<file path="src/rtl/debounce_scheduler_if.sv">
// Key inputs and debounced outputs of debounce_scheduler, grouped as one bundle.
// The master side drives the raw keys; the slave side (the debouncer) drives the rest.
interface debounce_scheduler_if #(
  parameter int unsigned N = 4
) ();
  localparam int unsigned IDW = $clog2(N);

  logic [N-1:0]   in;
  logic [N-1:0]   out;
  logic [N-1:0]   rise;
  logic [N-1:0]   fall;
  logic           busy;
  logic [IDW-1:0] grant_id;

  modport master (
    output in,
    input  out,
    input  rise,
    input  fall,
    input  busy,
    input  grant_id
  );

  modport slave (
    input  in,
    output out,
    output rise,
    output fall,
    output busy,
    output grant_id
  );
endinterface

</file>
<file path="src/rtl/debounce_scheduler.sv">
// N-key debouncer sharing one 1 ms prescaler and one hold timer between all keys.
// Keys whose synchronized level disagrees with the debounced level are served round-robin.
module debounce_scheduler #(
  parameter bit          sim        = 1'b0,
  parameter int unsigned N          = 4,
  parameter int unsigned HOLD_TICKS = 10
) (
  input logic                clk,
  input logic                reset,
  debounce_scheduler_if.slave bus
);
  localparam int unsigned TICK_DIV = sim ? 32 : 100000;
  localparam int unsigned IDW      = $clog2(N);
  localparam int unsigned PW       = $clog2(TICK_DIV);
  localparam int unsigned MW       = $clog2(HOLD_TICKS + 1);

  localparam logic [0:0] StIdle = 1'b0;
  localparam logic [0:0] StTime = 1'b1;

  logic [N-1:0]   sync1_q, in_s_q;
  logic [N-1:0]   out_q, out_d;
  logic [N-1:0]   rise_q, rise_d;
  logic [N-1:0]   fall_q, fall_d;
  logic [0:0]     state_q, state_d;
  logic [IDW-1:0] grant_id_q, grant_id_d;
  logic [IDW-1:0] ptr_q, ptr_d;
  logic [PW-1:0]  presc_q, presc_d;
  logic [MW-1:0]  ms_cnt_q, ms_cnt_d;

  logic [N-1:0]   req;
  logic           tick;
  logic [IDW-1:0] pick;
  logic           pick_vld;

  assign req  = in_s_q ^ out_q;
  assign tick = (presc_q == PW'(TICK_DIV - 1));

  // Scan farthest-first so the last hit is the nearest requester after ptr.
  always_comb begin
    pick     = '0;
    pick_vld = 1'b0;
    for (int unsigned j = N; j >= 1; j--) begin
      if (req[IDW'((32'(ptr_q) + j) % N)]) begin
        pick     = IDW'((32'(ptr_q) + j) % N);
        pick_vld = 1'b1;
      end
    end
  end

  always_comb begin
    state_d    = state_q;
    grant_id_d = grant_id_q;
    ptr_d      = ptr_q;
    presc_d    = presc_q;
    ms_cnt_d   = ms_cnt_q;
    out_d      = out_q;
    rise_d     = '0;
    fall_d     = '0;
    case (state_q)
      StIdle: begin
        if (pick_vld) begin
          grant_id_d = pick;
          presc_d    = '0;
          ms_cnt_d   = '0;
          state_d    = StTime;
        end
      end
      StTime: begin
        presc_d = tick ? '0 : presc_q + 1'b1;
        if (tick) begin
          ms_cnt_d = ms_cnt_q + 1'b1;
        end
        // A bounce back to the committed level wins over a same-cycle commit.
        if (in_s_q[grant_id_q] == out_q[grant_id_q]) begin
          state_d = StIdle;
          ptr_d   = grant_id_q;
        end else if (tick && (ms_cnt_q == MW'(HOLD_TICKS - 1))) begin
          out_d[grant_id_q]  = in_s_q[grant_id_q];
          rise_d[grant_id_q] = in_s_q[grant_id_q];
          fall_d[grant_id_q] = ~in_s_q[grant_id_q];
          state_d            = StIdle;
          ptr_d              = grant_id_q;
        end
      end
      default: state_d = StIdle;
    endcase
  end

  always_ff @(posedge clk or negedge reset) begin
    if (!reset) begin
      sync1_q    <= '0;
      in_s_q     <= '0;
      out_q      <= '0;
      rise_q     <= '0;
      fall_q     <= '0;
      state_q    <= StIdle;
      grant_id_q <= '0;
      ptr_q      <= IDW'(N - 1);
      presc_q    <= '0;
      ms_cnt_q   <= '0;
    end else begin
      sync1_q    <= bus.in;
      in_s_q     <= sync1_q;
      out_q      <= out_d;
      rise_q     <= rise_d;
      fall_q     <= fall_d;
      state_q    <= state_d;
      grant_id_q <= grant_id_d;
      ptr_q      <= ptr_d;
      presc_q    <= presc_d;
      ms_cnt_q   <= ms_cnt_d;
    end
  end

  assign bus.out      = out_q;
  assign bus.rise     = rise_q;
  assign bus.fall     = fall_q;
  assign bus.busy     = (state_q == StTime);
  assign bus.grant_id = grant_id_q;
endmodule

</file>
<file path="src/flat_wrapper.sv">
// flat-port wrapper written by rule: the top's interface ports become plain ports
module debounce_scheduler_flat 
#(
  parameter bit          sim        = 1'b0,
  parameter int unsigned N          = 4,
  parameter int unsigned HOLD_TICKS = 10
)
  (clk, reset, bus_in, bus_out, bus_rise, bus_fall, bus_busy, bus_grant_id);
  debounce_scheduler_if #(.N(N)) bus_i ();
  input logic clk;
  input logic reset;
  input wire logic [$bits(bus_i.in)-1:0] bus_in;
  output wire logic [$bits(bus_i.out)-1:0] bus_out;
  output wire logic [$bits(bus_i.rise)-1:0] bus_rise;
  output wire logic [$bits(bus_i.fall)-1:0] bus_fall;
  output wire logic [$bits(bus_i.busy)-1:0] bus_busy;
  output wire logic [$bits(bus_i.grant_id)-1:0] bus_grant_id;
  assign bus_i.in = bus_in;
  assign bus_out = bus_i.out;
  assign bus_rise = bus_i.rise;
  assign bus_fall = bus_i.fall;
  assign bus_busy = bus_i.busy;
  assign bus_grant_id = bus_i.grant_id;
  debounce_scheduler #(.sim(sim), .N(N), .HOLD_TICKS(HOLD_TICKS)) u_core (.clk(clk), .reset(reset), .bus(bus_i));
endmodule
</file>
<file path="config.mk">
export PLATFORM = ihp-sg13g2
export DESIGN_NAME = debounce_scheduler_flat
export DESIGN_NICKNAME = d
export VERILOG_FILES = /design/src/rtl/debounce_scheduler_if.sv /design/src/rtl/debounce_scheduler.sv /design/src/flat_wrapper.sv
export SDC_FILE = /design/constraint.sdc
export NUM_CORES = 1
export LEC_CHECK = 0
export ABC_AREA = 0
export BUFFER_PORTS_ARGS = -buffer_cell sg13g2_buf_2
export CAP_MARGIN = 20
export CORE_MARGIN = 24
export CORE_UTILIZATION = 63
export DETAILED_ROUTE_END_ITERATION = 10
export PLACE_DENSITY = 0.95
export SLEW_MARGIN = 25
export SYNTH_ARGS = -nofsm -noshare
export SYNTH_HDL_FRONTEND = slang
export SYNTH_SLANG_ARGS = --single-unit
export TNS_END_PERCENT = 20
</file>
<file path="constraint.sdc">
create_clock -name clk -period 2.05 [get_ports clk]
set_input_delay 0.41 -clock clk [delete_from_list [all_inputs] [get_ports clk]]
set_output_delay 0.41 -clock clk [all_outputs]
set_load 0.02 [all_outputs]
</file>
; ---- Word level (Yosys, flattened, before mapping)
; Index checks and enable logic that the tools add are counted.
[word_totals]
register_bits = 46
ram_bits = 0
elab_cells = 81
n_memories = 0
input_bits = 6
rom_bits = 0
out_inout_bits = 15
latch_bits = 0
[classes]
order_cmp = 6
addsub = 6
reduce_logical = 7
n_div = 0
shifts = 0
muxes = 41
n_mul = 0
eq_ne = 5
n_bitwise = 6
[ops]
columns = operator, count
row1 = 2-to-1 mux 17 bit, 2
row2 = one-hot mux 17 bit (2 select lines), 1
row3 = 2-to-1 mux 4 bit, 8
row4 = adder 17 x 1 -> 17 bit (second input constant), 1
row5 = == test 17 bit (second input constant), 1
row6 = less-than comparator 2 x 3 -> 1 bit (second input constant), 5
row7 = 2-to-1 mux 1 bit, 14
row8 = binary-select mux 1 bit (select 2 bit), 6
row9 = 2-to-1 mux 2 bit, 6
row10 = AND 4 bit, 2
row11 = one-hot mux 4 bit (2 select lines), 1
row12 = AND reduction 2 bit, 3
row13 = adder 2 x 1 -> 2 bit (second input constant), 2
row14 = adder 2 bit (second input constant), 2
row15 = adder 4 x 1 -> 4 bit (second input constant), 1
row16 = bitwise mux 4 bit, 1
row17 = == test 4 bit (second input constant), 1
row18 = bitwise XOR 4 bit, 1
row19 = NOT 1 bit, 3
row20 = AND reduction 3 bit, 1
row21 = demux 1 bit (select 2 bit), 1
row22 = greater-or-equal comparator 2 x 1 -> 1 bit (second input constant), 1
row23 = logical AND 1 bit, 2
row24 = != test 2 x 1 -> 1 bit (second input constant), 1
row25 = 4 further kinds, 4

; ---- Depth between registers and ports, before layout
; Gate-level depths: netlist (run 1).
[depth]
depth_word = 9
ltp_mapped = 6
ltp_nobuf = 5

; ---- Worst setup path before layout (run 1)
; OpenSTA, ideal clock, no wires.
[synth_timing]
path_type = flip-flop to flip-flop
start = register u_core.presc_q[0]
end = register u_core.out_q[1], in the netlist u_core.bus.out[1]
arrival_time_ns = 1.221
period_less_slack_ns = 1.341
slack_ns = 0.709
path_stages_with_launch = 7
required_time_ns = 1.930
setup_time_ns = 0.120
path_buffers = 1
cell_sequence = dfrbpq_1 nand3_1 nor4_2 and4_1 buf_8 nand4_1 mux2_1
[synth_between]
elab_chain_cells = 3
[synth_lines]
columns = item, line_no
row1 = "start, declared", debounce_scheduler.sv:27  ; logic [PW-1:0] presc_q, presc_d;
row2 = "start signal, assigned", debounce_scheduler.sv:110  ; presc_q <= presc_d;
row3 = == test 17 bit, debounce_scheduler.sv:36  ; assign tick = (presc_q == PW'(TICK_DIV - 1));
row4 = logical AND 1 bit, debounce_scheduler.sv:77  ; end else if (tick && (ms_cnt_q == MW'(HOLD_TICKS - 1))) begin
row5 = AND reduction 3 bit (no source line), --
row6 = "end signal, assigned", debounce_scheduler.sv:104  ; out_q <= out_d;
row7 = "end, declared", debounce_scheduler.sv:21  ; logic [N-1:0] out_q, out_d;
; Every way passes these cells.
; A chain may end at the register's enable or synchronous reset.

; ---- Worst setup path after layout (run 1)
; Same ends and word-level chain as after synthesis.

==> metrics, run 1 <==
HPWL after detailed placement=4920 microns; Max Slew Vio Count=0; DRT Pass-1 Iters=4; I/O pin cnt=21; Synthesized Nets=221; die area=0.0164 sq mm; Worst R2R End=u_core.bus.out[1]$_DFFE_PN0P_; Synth top area share=56.0%; WL per Instance=25.3 microns; global routing's busiest layer=Metal2; GP Congestion=0.466; Placement Setup Slack=444 ps; top post-synthesis cells by count=dfrbpq_1 (46), o21ai_1 (24), nor2_1 (16); Die Span Y=128 microns; Worst path max stage delay=330 ps; Clock Latency Late Sink=220 ps; crit path DAT=1730 ps; root buffer cell=buf_4; R2R setup slack=420 ps; Logic pwr share=18.7%; row count=20; critical path class=flip-flop to flip-flop; DR vias/cell=6.97; most numerous cell in the Yosys netlist=dfrbpq_1; clock sink total=46; RSZ-0062 raised after global routing=false; Switching Fraction=22.3%; Rel. slew slack=86.1%; Largest delay share family, worst path=simple AND/OR/NAND/NOR gates; Antenna Violating Nets Remaining=0; initial antenna violation count=0; Max Clk Rate=0.614 GHz; Worst Clk Skew=5.91 ps; critical path launch point type=flip-flop; H-tree lvl count=3; Leak=129 nW; most common flop cell mapped by yosys=dfrbpq_1; Post-Route WL=6380 microns; worst path required time=2150 ps; power per cell area=486 mW/mm^2; CTS Buf Count=9; Fin. Hold Viols=0; final setup TNS=0 ps; share of cells above drive strength 1=12.7%; Max Cap Violations=0; final setup fails=0; Fill cells=256; Pint=1.65 mW; Synth Cell Area=0.00402 sq mm; Metal3 Use GR=8.34%; critical path peak fanout=7; drt initial violations=141; CP Buf/Inv Count=0; sequential share of the synthesized area=56.0%; max-fanout violation count=0; Clock Path Buffers=2; Reg power frac=65.0%; Tot Pwr=2.12 mW; top cells by area in the synthesized netlist=dfrbpq_1 (56%), o21ai_1 (5.4%), nand4_1 (3.8%); first-pass GRT wire length=10600 microns; crit share post-route=79.5%; largest net degree at the start of global routing=9; worst hold path class=flip-flop to flip-flop; Worst Setup EP=u_core.bus.out[1]$_DFFE_PN0P_; die width=128 microns; GRT overflow=0; kind of end point of the critical path=flip-flop; post-CTS setup buffers=0; area grow syn2layout=8.66%; crit path cell chain=nand3_1, nor4_2, and4_1, nand4_1, mux2_1; Synth Register Bits=46; Net Sw Power=0.474 mW; Levels on crit path=5; CP Launch Point=u_core.presc_q[0]$_DFFE_PN0P_; Final #Nets=258; core region area=0.00602 sq mm; n_diodes=0; Vias=1757; Yosys cell types=30; Final Critical Period=1630 ps; TritonCTS clock tree=built; Reg2Reg Depth=5; GR Util Metal4=0.432%; total track usage=5.66%; Final WS setup=421 ps; Metal2 Use GR=14.7%; Slowest-stage cell, CP=and4_1; leading area contributor after synthesis=dfrbpq_1; vias in the first global route=1721; Hold Slack=191 ps; buffers added on ports=20; post_cts resized=0; Clk pwr share=16.3%; Hold Buf Count CTS=0; clock transition at the registers of the reported paths=50 ps; Mapped Cells=215; starting density of the core=66.8%; Syn Area/Cell=18.7 sq um; yosys warns=1; status=completed; hold depth=0; DRC Markers=0; Max IR drop VDD=3.55 mV; worst r2r src=u_core.presc_q[0]$_DFFE_PN0P_; worst-margin pin slew=347 ps; Well Taps=0
## how the worst min path moves through the flow
stage / from / endpoint / slack, ps
after floorplan: u_core.sync1_q[0]$_DFF_PN0_ / u_core.in_s_q[0]$_DFF_PN0_ / 180
after global placement: u_core.sync1_q[0]$_DFF_PN0_ / u_core.in_s_q[0]$_DFF_PN0_ / 180
after detailed placement: u_core.sync1_q[2]$_DFF_PN0_ / u_core.in_s_q[2]$_DFF_PN0_ / 190
after CTS: u_core.sync1_q[2]$_DFF_PN0_ / u_core.in_s_q[2]$_DFF_PN0_ / 190
after global routing: u_core.sync1_q[0]$_DFF_PN0_ / u_core.in_s_q[0]$_DFF_PN0_ / 200
final: u_core.sync1_q[2]$_DFF_PN0_ / u_core.in_s_q[2]$_DFF_PN0_ / 190
## metal layers
layer,vias up,share of wire [%],wire [microns]
Metal2,790,51,3280
Metal4,2,6.2,394
Metal5,-,0.50,32
Metal3,70,42,2670
Metal1,895,-,-
## state kept, by name, summed over array words and instances, names as in the netlist
register and count:
u_core.bus.busy 1, u_core.bus.fall 4, u_core.bus.grant_id 2, u_core.bus.out 4
u_core.bus.rise 4, u_core.in_s_q 4, u_core.ms_cnt_q 4, u_core.presc_q 17
u_core.ptr_q 2, u_core.sync1_q 4
## through the flow
step	cells	instance area, sq um	utilization [%]
2_1_floorplan	215	4020	-
3_3_place_gp	241	4230	70.2
3_5_place_dp	241	4230	70.2
4_1_cts	252	4370	72.6
5_1_grt	252	4370	72.6
6_report	252	4370	72.6
## kinds of logic after synthesis
family,share of synthesized area (%)
simple gates,20.5
compound gates,12.0
flops,56.0
buf+inv,3.38
mux,5.50
xor+xnor,2.53
## cell usage in the layout, fill, tap and decap left out, types with 2 or more instances in the layout
| cell type | count |
|---|---|
| buf_1 | 14 |
| nor2b_1 | 2 |
| mux4_1 | 2 |
| inv_1 | 13 |
| a21oi_1 | 11 |
| xnor2_1 | 5 |
| nand3b_1 | 3 |
| a22oi_1 | 4 |
| xor2_1 | 2 |
| nor4_1 | 4 |
| nor4_2 | 2 |
| buf_4 | 9 |
| nand3_1 | 15 |
| mux2_1 | 8 |
| buf_2 | 20 |
| o21ai_1 | 24 |
| nand2b_1 | 3 |
| a21o_1 | 4 |
| nand4_1 | 14 |
| a221oi_1 | 5 |
| dfrbpq_1 | 46 |
| and2_1 | 6 |
| nand2_1 | 12 |
| nor2_1 | 16 |
| and4_1 | 3 |
## power by group through the flow
stage                     registers (mW)  clock network, mW  logic [mW]
after global placement              1.39                  0       0.380
after floorplan                     1.38                  0       0.285
after CTS                           1.38              0.354       0.397
after global routing                1.39              0.390       0.438
after detailed placement            1.39                  0       0.393
final                               1.38              0.346       0.397
## layout make-up
class                      instances  area [sq um]  share of cell area, %
timing repair buffer              34           283                   6.48
inverter                          11          59.9                   1.37
clock buffer                       9           131                   2.99
multi-input combinational        150          1630                   37.4
sequential                        46          2250                   51.6
clock inverter                     2          10.9                  0.249
(Power assumes the default switching activity.)
==> run 2, diff against run 1 <==
- CORE_UTILIZATION: 63 -> 58
- PLACE_DENSITY: 0.95 -> 0.92
- clock period: 2.05 -> 1.5 ns (I/O delays scaled with it)
==> run 2 against run 1 <==
  * Power is 38% higher
  * Count of clock-buffer cells in the layout unchanged
  * Via count rose by 1.9%
  * Worst setup slack worse by 330 ps
  * Global-route usage down 0.29 points
  * Cell count increased by 5.6%
  * Maximum frequency up 16%
==> metrics, run 2 (synthesis results as in run 1) <==
share of cells above drive strength 1=13.2% (+0.46 points); power per cell area=654 mW/mm^2 (+35%); drt initial violations=161 (+14%); die width=131 microns (+2.6%); area grow syn2layout=11.4%; die area=0.0172 sq mm (+5.3%); critical path peak fanout=6 (-1); commonest non-fill, non-tap cell in the layout=dfrbpq_1; starting density of the core=61.0% (-5.8 points); GP Congestion=0.491 (+5.4%); Clock Path Buffers=2 (unchanged); area occupied by multi-input gates=0.00164 sq mm (+0.33%); Pint=2.26 mW (+37%); Well Taps=0 (unchanged); Max IR drop VDD=7.17 mV (+100%); Max Cap Violations=0 (unchanged); first-pass GRT wire length=10600 microns (+0.34%); status=completed; buffers added on ports=20 (unchanged); crit path DAT=1520 ps (-210 ps); Clock Latency Late Sink=230 ps (about the same); Reg area=0.00225 sq mm (unchanged); Rel. slew slack=86.1% (-0.087 points); clock transition at the registers of the reported paths=50 ps (about the same); Tot Pwr=2.93 mW (+38%); CTS Buf Count=9 (unchanged); Worst Clk Skew=8.29 ps (+2.38 ps); Antenna Violating Nets Remaining=0 (unchanged); worst path required time=1620 ps (-530 ps); crit share post-route=93.7% (+14 points); Vias=1791 (+1.9%); n_diodes=0 (unchanged); crit path cell chain=nor4_1, and2_1, and4_1, buf_1, nand4_1, mux2_1; critical path launch point type=flip-flop; Fill cells=298 (+16%); most frequent cells in the layout=dfrbpq_1 (46), buf_1 (26), o21ai_1 (24); Hold Slack=150 ps (-41.3 ps); DRC Markers=0 (unchanged); Post-Route WL=6700 microns (+4.9%); clock sink total=46 (unchanged); number of flip-flops in the largest register=17 (unchanged); final setup TNS=0 ps (unchanged); Max Slew Vio Count=0 (unchanged); final setup fails=0 (unchanged); Final Critical Period=1410 ps (-224 ps); Clk pwr share=16.4% (about the same); kind of end point of the critical path=flip-flop; max-fanout violation count=0 (unchanged); Net Sw Power=0.666 mW (+41%); Hold Buf Count CTS=0 (unchanged); worst hold path class=primary input to flip-flop; critical path class=flip-flop to flip-flop; row count=21 (+5.0%); final core occ=68.0% (-4.6 points); HPWL after detailed placement=5020 microns (+1.9%); largest reg by FF count=u_core.presc_q; I/O pin cnt=21 (unchanged); Worst path max stage delay=240 ps (-90 ps); total track usage=5.37% (-0.29 points); Final #Nets=272 (+5.4%); Switching Fraction=22.7% (+0.44 points); largest net degree at the start of global routing=9 (unchanged); GRT overflow=0 (unchanged); Slowest-stage cell, CP=and4_1; worst-margin pin slew=350 ps (+2.17 ps); TritonCTS clock tree=built; DRT Pass-1 Iters=4 (unchanged); core region area=0.00659 sq mm (+9.4%); Leak=158 nW (+23%); Reg power frac=64.0% (-1.0 points); root buffer cell=buf_4; Die Span Y=131 microns (+2.6%); DR vias/cell=6.73 (-3.4%); WL per Instance=25.2 microns (-0.60%); initial antenna violation count=0 (unchanged); vias in the first global route=1700 (-1.2%); Max Clk Rate=0.712 GHz (+16%); Logic pwr share=19.6% (+0.9 points); H-tree lvl count=3 (unchanged); Fin. Hold Viols=0 (unchanged)
## run 2: per-layer routing
metal,GRT usage [%],wire length [microns],up-vias
Metal5,0,0,-
Metal4,0.0528,200,0
Metal1,-,-,928
Metal3,8.02,2870,58
Metal2,14.1,3620,805
## run 2: final cells by class
| cell class | count | share of cell area [%] |
|---|---|---|
| inverter | 11 | 1.34 |
| sequential | 46 | 50.3 |
| multi-input combinational | 150 | 36.6 |
| timing repair buffer | 48 | 8.66 |
| clock buffer | 9 | 2.91 |
| clock inverter | 2 | 0.243 |
## run 2: timing repair
action                                  4_1_cts  5_1_grt
gates resized for setup                       0        2
endpoints found under the setup margin        0        6
setup buffers                                 0        7
## run 2: worst paths after layout
| kind | from | endpoint | slack (ps) | cells after the start |
|---|---|---|---|---|
| setup / recovery | u_core.presc_q[11]$_DFFE_PN0P_ | u_core.bus.out[0]$_DFFE_PN0P_ | 90 | 6 |
| hold / removal | bus_in[3] | u_core.sync1_q[3]$_DFF_PN0_ | 150 | 1 |
| setup reg to reg | u_core.presc_q[11]$_DFFE_PN0P_ | u_core.bus.out[0]$_DFFE_PN0P_ | 90 | 6 |
| hold reg to reg | u_core.sync1_q[2]$_DFF_PN0_ | u_core.in_s_q[2]$_DFF_PN0_ | 190 | 0 |
| max in group asynchronous | reset | u_core.sync1_q[2]$_DFF_PN0_ | 800 | 3 |
| min in group asynchronous | reset | u_core.presc_q[2]$_DFFE_PN0P_ | 310 | 1 |
## run 2: power groups by stage
stage               clock network [mW]  logic, mW  registers [mW]
finish                           0.482      0.574            1.87
floorplan                            0      0.389            1.89
CTS                              0.494      0.564            1.87
detailed placement                   0      0.563            1.89
global placement                     0      0.543            1.89
global route                     0.546      0.631            1.88
## run 2: metrics by stage
step,std cells,area (sq um),setup slack [ps]
floorplan,215,4020,159
global placement,248,4280,193
detailed placement,248,4280,113
CTS,259,4420,88.8
global route,266,4480,-4.37
finish,266,4480,94.7
## run 2: critical path: cells and delay by family, from the launching register on
family | cells | cell delay, ps
buffers and inverters | 1 | 130
flip-flops | 1 | 220
multiplexers | 1 | 160
AND/OR/NAND/NOR | 4 | 770
==> run 3, diff against run 2 <==
- ABC_AREA: 0 -> 1
- CORE_UTILIZATION: 58 -> 59
==> run 3 against run 2 <==
  * Die area increased by 3.3%
  * Utilization increased by 2.5 points
  * Largest cell class unchanged
  * Clock skew increased by 1.1 ps
==> metrics, run 3 <==
Placement Setup Slack=136 ps (+23.3 ps); total track usage=6.13% (+0.76 points); Max IR drop VDD=12.2 mV (+70%); Final #Nets=348 (+28%); root buffer cell=buf_4; Max Cap Violations=0 (unchanged); Final WS setup=169 ps (+73.8 ps); Synth top area share=52.4% (-3.7 points); Rel. slew slack=85.3% (-0.72 points); Synthesized Nets=301 (+36%); Mapped Cells=295 (+37%); HPWL after detailed placement=5780 microns (+15%); Hold Startpoint=bus_in[3]; first-pass GRT wire length=12300 microns (+16%); worst-margin pin slew=368 ps (+18.2 ps); Hold Buf Count CTS=0 (unchanged); max-fanout violation count=0 (unchanged); Synth Register Bits=46 (unchanged); most frequent cells in the layout=nand2_1 (68), dfrbpq_1 (46), inv_1 (40); area grow syn2layout=10.4%; kind of end point of the critical path=flip-flop; most common flop cell mapped by yosys=dfrbpq_1; Tot Pwr=3.14 mW (+7.4%); largest reg by FF count=u_core.presc_q; top cells by area in the synthesized netlist=dfrbpq_1 (52%), nand2_1 (11%), nand3_1 (5.9%); crit path DAT=1430 ps (-90 ps); Post-Route WL=7500 microns (+12%); critical path launch point type=flip-flop; buffers added on ports=20 (unchanged); R2R setup slack=170 ps (+70 ps); power per cell area=662 mW/mm^2 (+1.3%); initial antenna violation count=0 (unchanged); worst path required time=1600 ps (-20 ps); vias in the first global route=2047 (+20%); CTS Buf Count=9 (unchanged); final setup fails=0 (unchanged); Die Span Y=133 microns (+1.6%); Clock Path Buffers=2 (unchanged); leading area contributor after synthesis=dfrbpq_1; worst r2r src=u_core.ptr_q[0]$_DFFE_PN1P_; status=completed; sequential share of the synthesized area=52.4% (-3.7 points); Final Critical Period=1330 ps (-73.8 ps); Synth Cell Area=0.00430 sq mm (+7.0%); WL per Instance=21.9 microns (-13%); Worst Clk Skew=9.38 ps (+1.09 ps); Fin. Hold Viols=0 (unchanged); row count=21 (unchanged); Leak=145 nW (-8.1%); worst hold path class=primary input to flip-flop; Antenna Violating Nets Remaining=0 (unchanged); core region area=0.00674 sq mm (+2.3%); Placed Cells incl. Taps=325 (+31%); die width=133 microns (+1.6%); clock sink total=46 (unchanged); drt initial violations=118 (-27%); Hold EP=u_core.sync1_q[3]$_DFF_PN0_; area occupied by multi-input gates=0.00181 sq mm (+11%); top post-synthesis cells by count=nand2_1 (68), dfrbpq_1 (46), inv_1 (39); GP Congestion=0.489 (-0.51%); hold depth=1 (unchanged); clock transition at the registers of the reported paths=50 ps (about the same); GRT overflow=0 (unchanged); most numerous cell in the Yosys netlist=nand2_1; DRC Markers=0 (unchanged); Reg area=0.00225 sq mm (unchanged); DR vias/cell=6.19 (-8.0%); Fill cells=328 (+10%); post-route non-filler standard cell count=342 (+29%); Reg2Reg Depth=10 (+4); Yosys cell types=24 (-20%); TritonCTS clock tree=built; crit share post-route=88.8% (-4.9 points); yosys warns=1 (unchanged); Clock Latency Late Sink=240 ps (about the same); n_diodes=0 (unchanged); largest net degree at the start of global routing=9 (unchanged); Worst R2R End=u_core.ms_cnt_q[1]$_DFFE_PN0P_; number of flip-flops in the largest register=17 (unchanged); H-tree lvl count=3 (unchanged); Max Clk Rate=0.751 GHz (+5.5%); Vias=2118 (+18%); I/O pin cnt=21 (unchanged); commonest non-fill, non-tap cell in the layout=nand2_1; starting density of the core=63.8% (+2.8 points); die area=0.0178 sq mm (+3.3%); DRT Pass-1 Iters=4 (unchanged); critical path class=flip-flop to flip-flop; Syn Area/Cell=14.6 sq um (-22%); Max Slew Vio Count=0 (unchanged); share of cells above drive strength 1=13.5% (+0.29 points); critical path peak fanout=7 (+1); Well Taps=0 (unchanged)
==> run 3: changes by cell type after synthesis, sizes merged, moves of 8 or more <==
cell,previous run,this run
mux2,8,0
nand4,14,4
nand3,15,28
nand2,12,71
inv,11,40
nor3,2,19
==> run 3: how the worst max path moves through the flow <==
stage / startpoint / to / slack, ps / depth (start not counted)
3_5_place_dp: u_core.presc_q[0]$_DFFE_PN0P_ / u_core.presc_q[14]$_DFFE_PN0P_ / 140 / 8
3_3_place_gp: u_core.presc_q[0]$_DFFE_PN0P_ / u_core.presc_q[14]$_DFFE_PN0P_ / 220 / 8
4_1_cts: u_core.ptr_q[0]$_DFFE_PN1P_ / u_core.ms_cnt_q[1]$_DFFE_PN0P_ / 110 / 10
6_report: u_core.ptr_q[0]$_DFFE_PN1P_ / u_core.ms_cnt_q[1]$_DFFE_PN0P_ / 170 / 10
5_1_grt: u_core.presc_q[0]$_DFFE_PN0P_ / u_core.ms_cnt_q[1]$_DFFE_PN0P_ / -2 / 8
2_1_floorplan: u_core.presc_q[0]$_DFFE_PN0P_ / u_core.presc_q[14]$_DFFE_PN0P_ / 360 / 8
==> run 3: cell families after synthesis <==
family | Yosys count | share of synthesized area [%]
AND/OR/NAND/NOR | 171 | 34.1
flip-flops | 46 | 52.4
buffers and inverters | 43 | 5.61
AO/OA/AOI/OAI | 31 | 6.53
XOR/XNOR | 4 | 1.35
==> run 3: per-layer routing <==
metal | wire length, microns | share of wire [%] | up-vias | global-route usage [%]
Metal1 | - | - | 1089 | -
Metal3 | 3230 | 43 | 71 | 9.50
Metal5 | 0 | 0 | - | 0
Metal4 | 354 | 4.7 | 0 | 0.156
Metal2 | 3910 | 52 | 958 | 15.6
==> run 3: metrics by stage <==
step	util (%)	hold WS [ps]	instance area (sq um)	setup TNS, ps
finish	70.5	153	4750	0
global route	70.5	114	4750	-1.72
CTS	69.7	139	4700	0
detailed placement	67.6	184	4560	0
global placement	67.6	184	4560	0
floorplan	-	184	4300	0
==> run 3: timing repair <==
item | CTS | global route
setup endpoints to repair | 0 | 8
gates resized for setup | 0 | 2
setup buffers | 0 | 6
==> run 3: worst max-delay path: stages, from the launching register on <==
cell      delay, ps
dfrbpq_1        270
inv_2           100
nand2_1          90
nand2_1         120
nor2_2          100
nand2_1         100
nor2_2          130
nor2_2          100
inv_2            80
nand2_1          60
o21ai_1          40
==> run 3: final cells by class <==
class	instances	area share [%]
Clock buffer	9	2.75
Clock inverter	2	0.229
Inverter	40	4.66
Multi-Input combinational cell	206	38.1
Sequential cell	46	47.4
Timing Repair Buffer	39	6.80
==> run 3: report_power, final <==
part / internal (mW) / switching (mW)
Combinational: 0.247 / 0.524
Clock: 0.224 / 0.256
Sequential: 1.82 / 0.0764
Total: 2.29 / 0.856
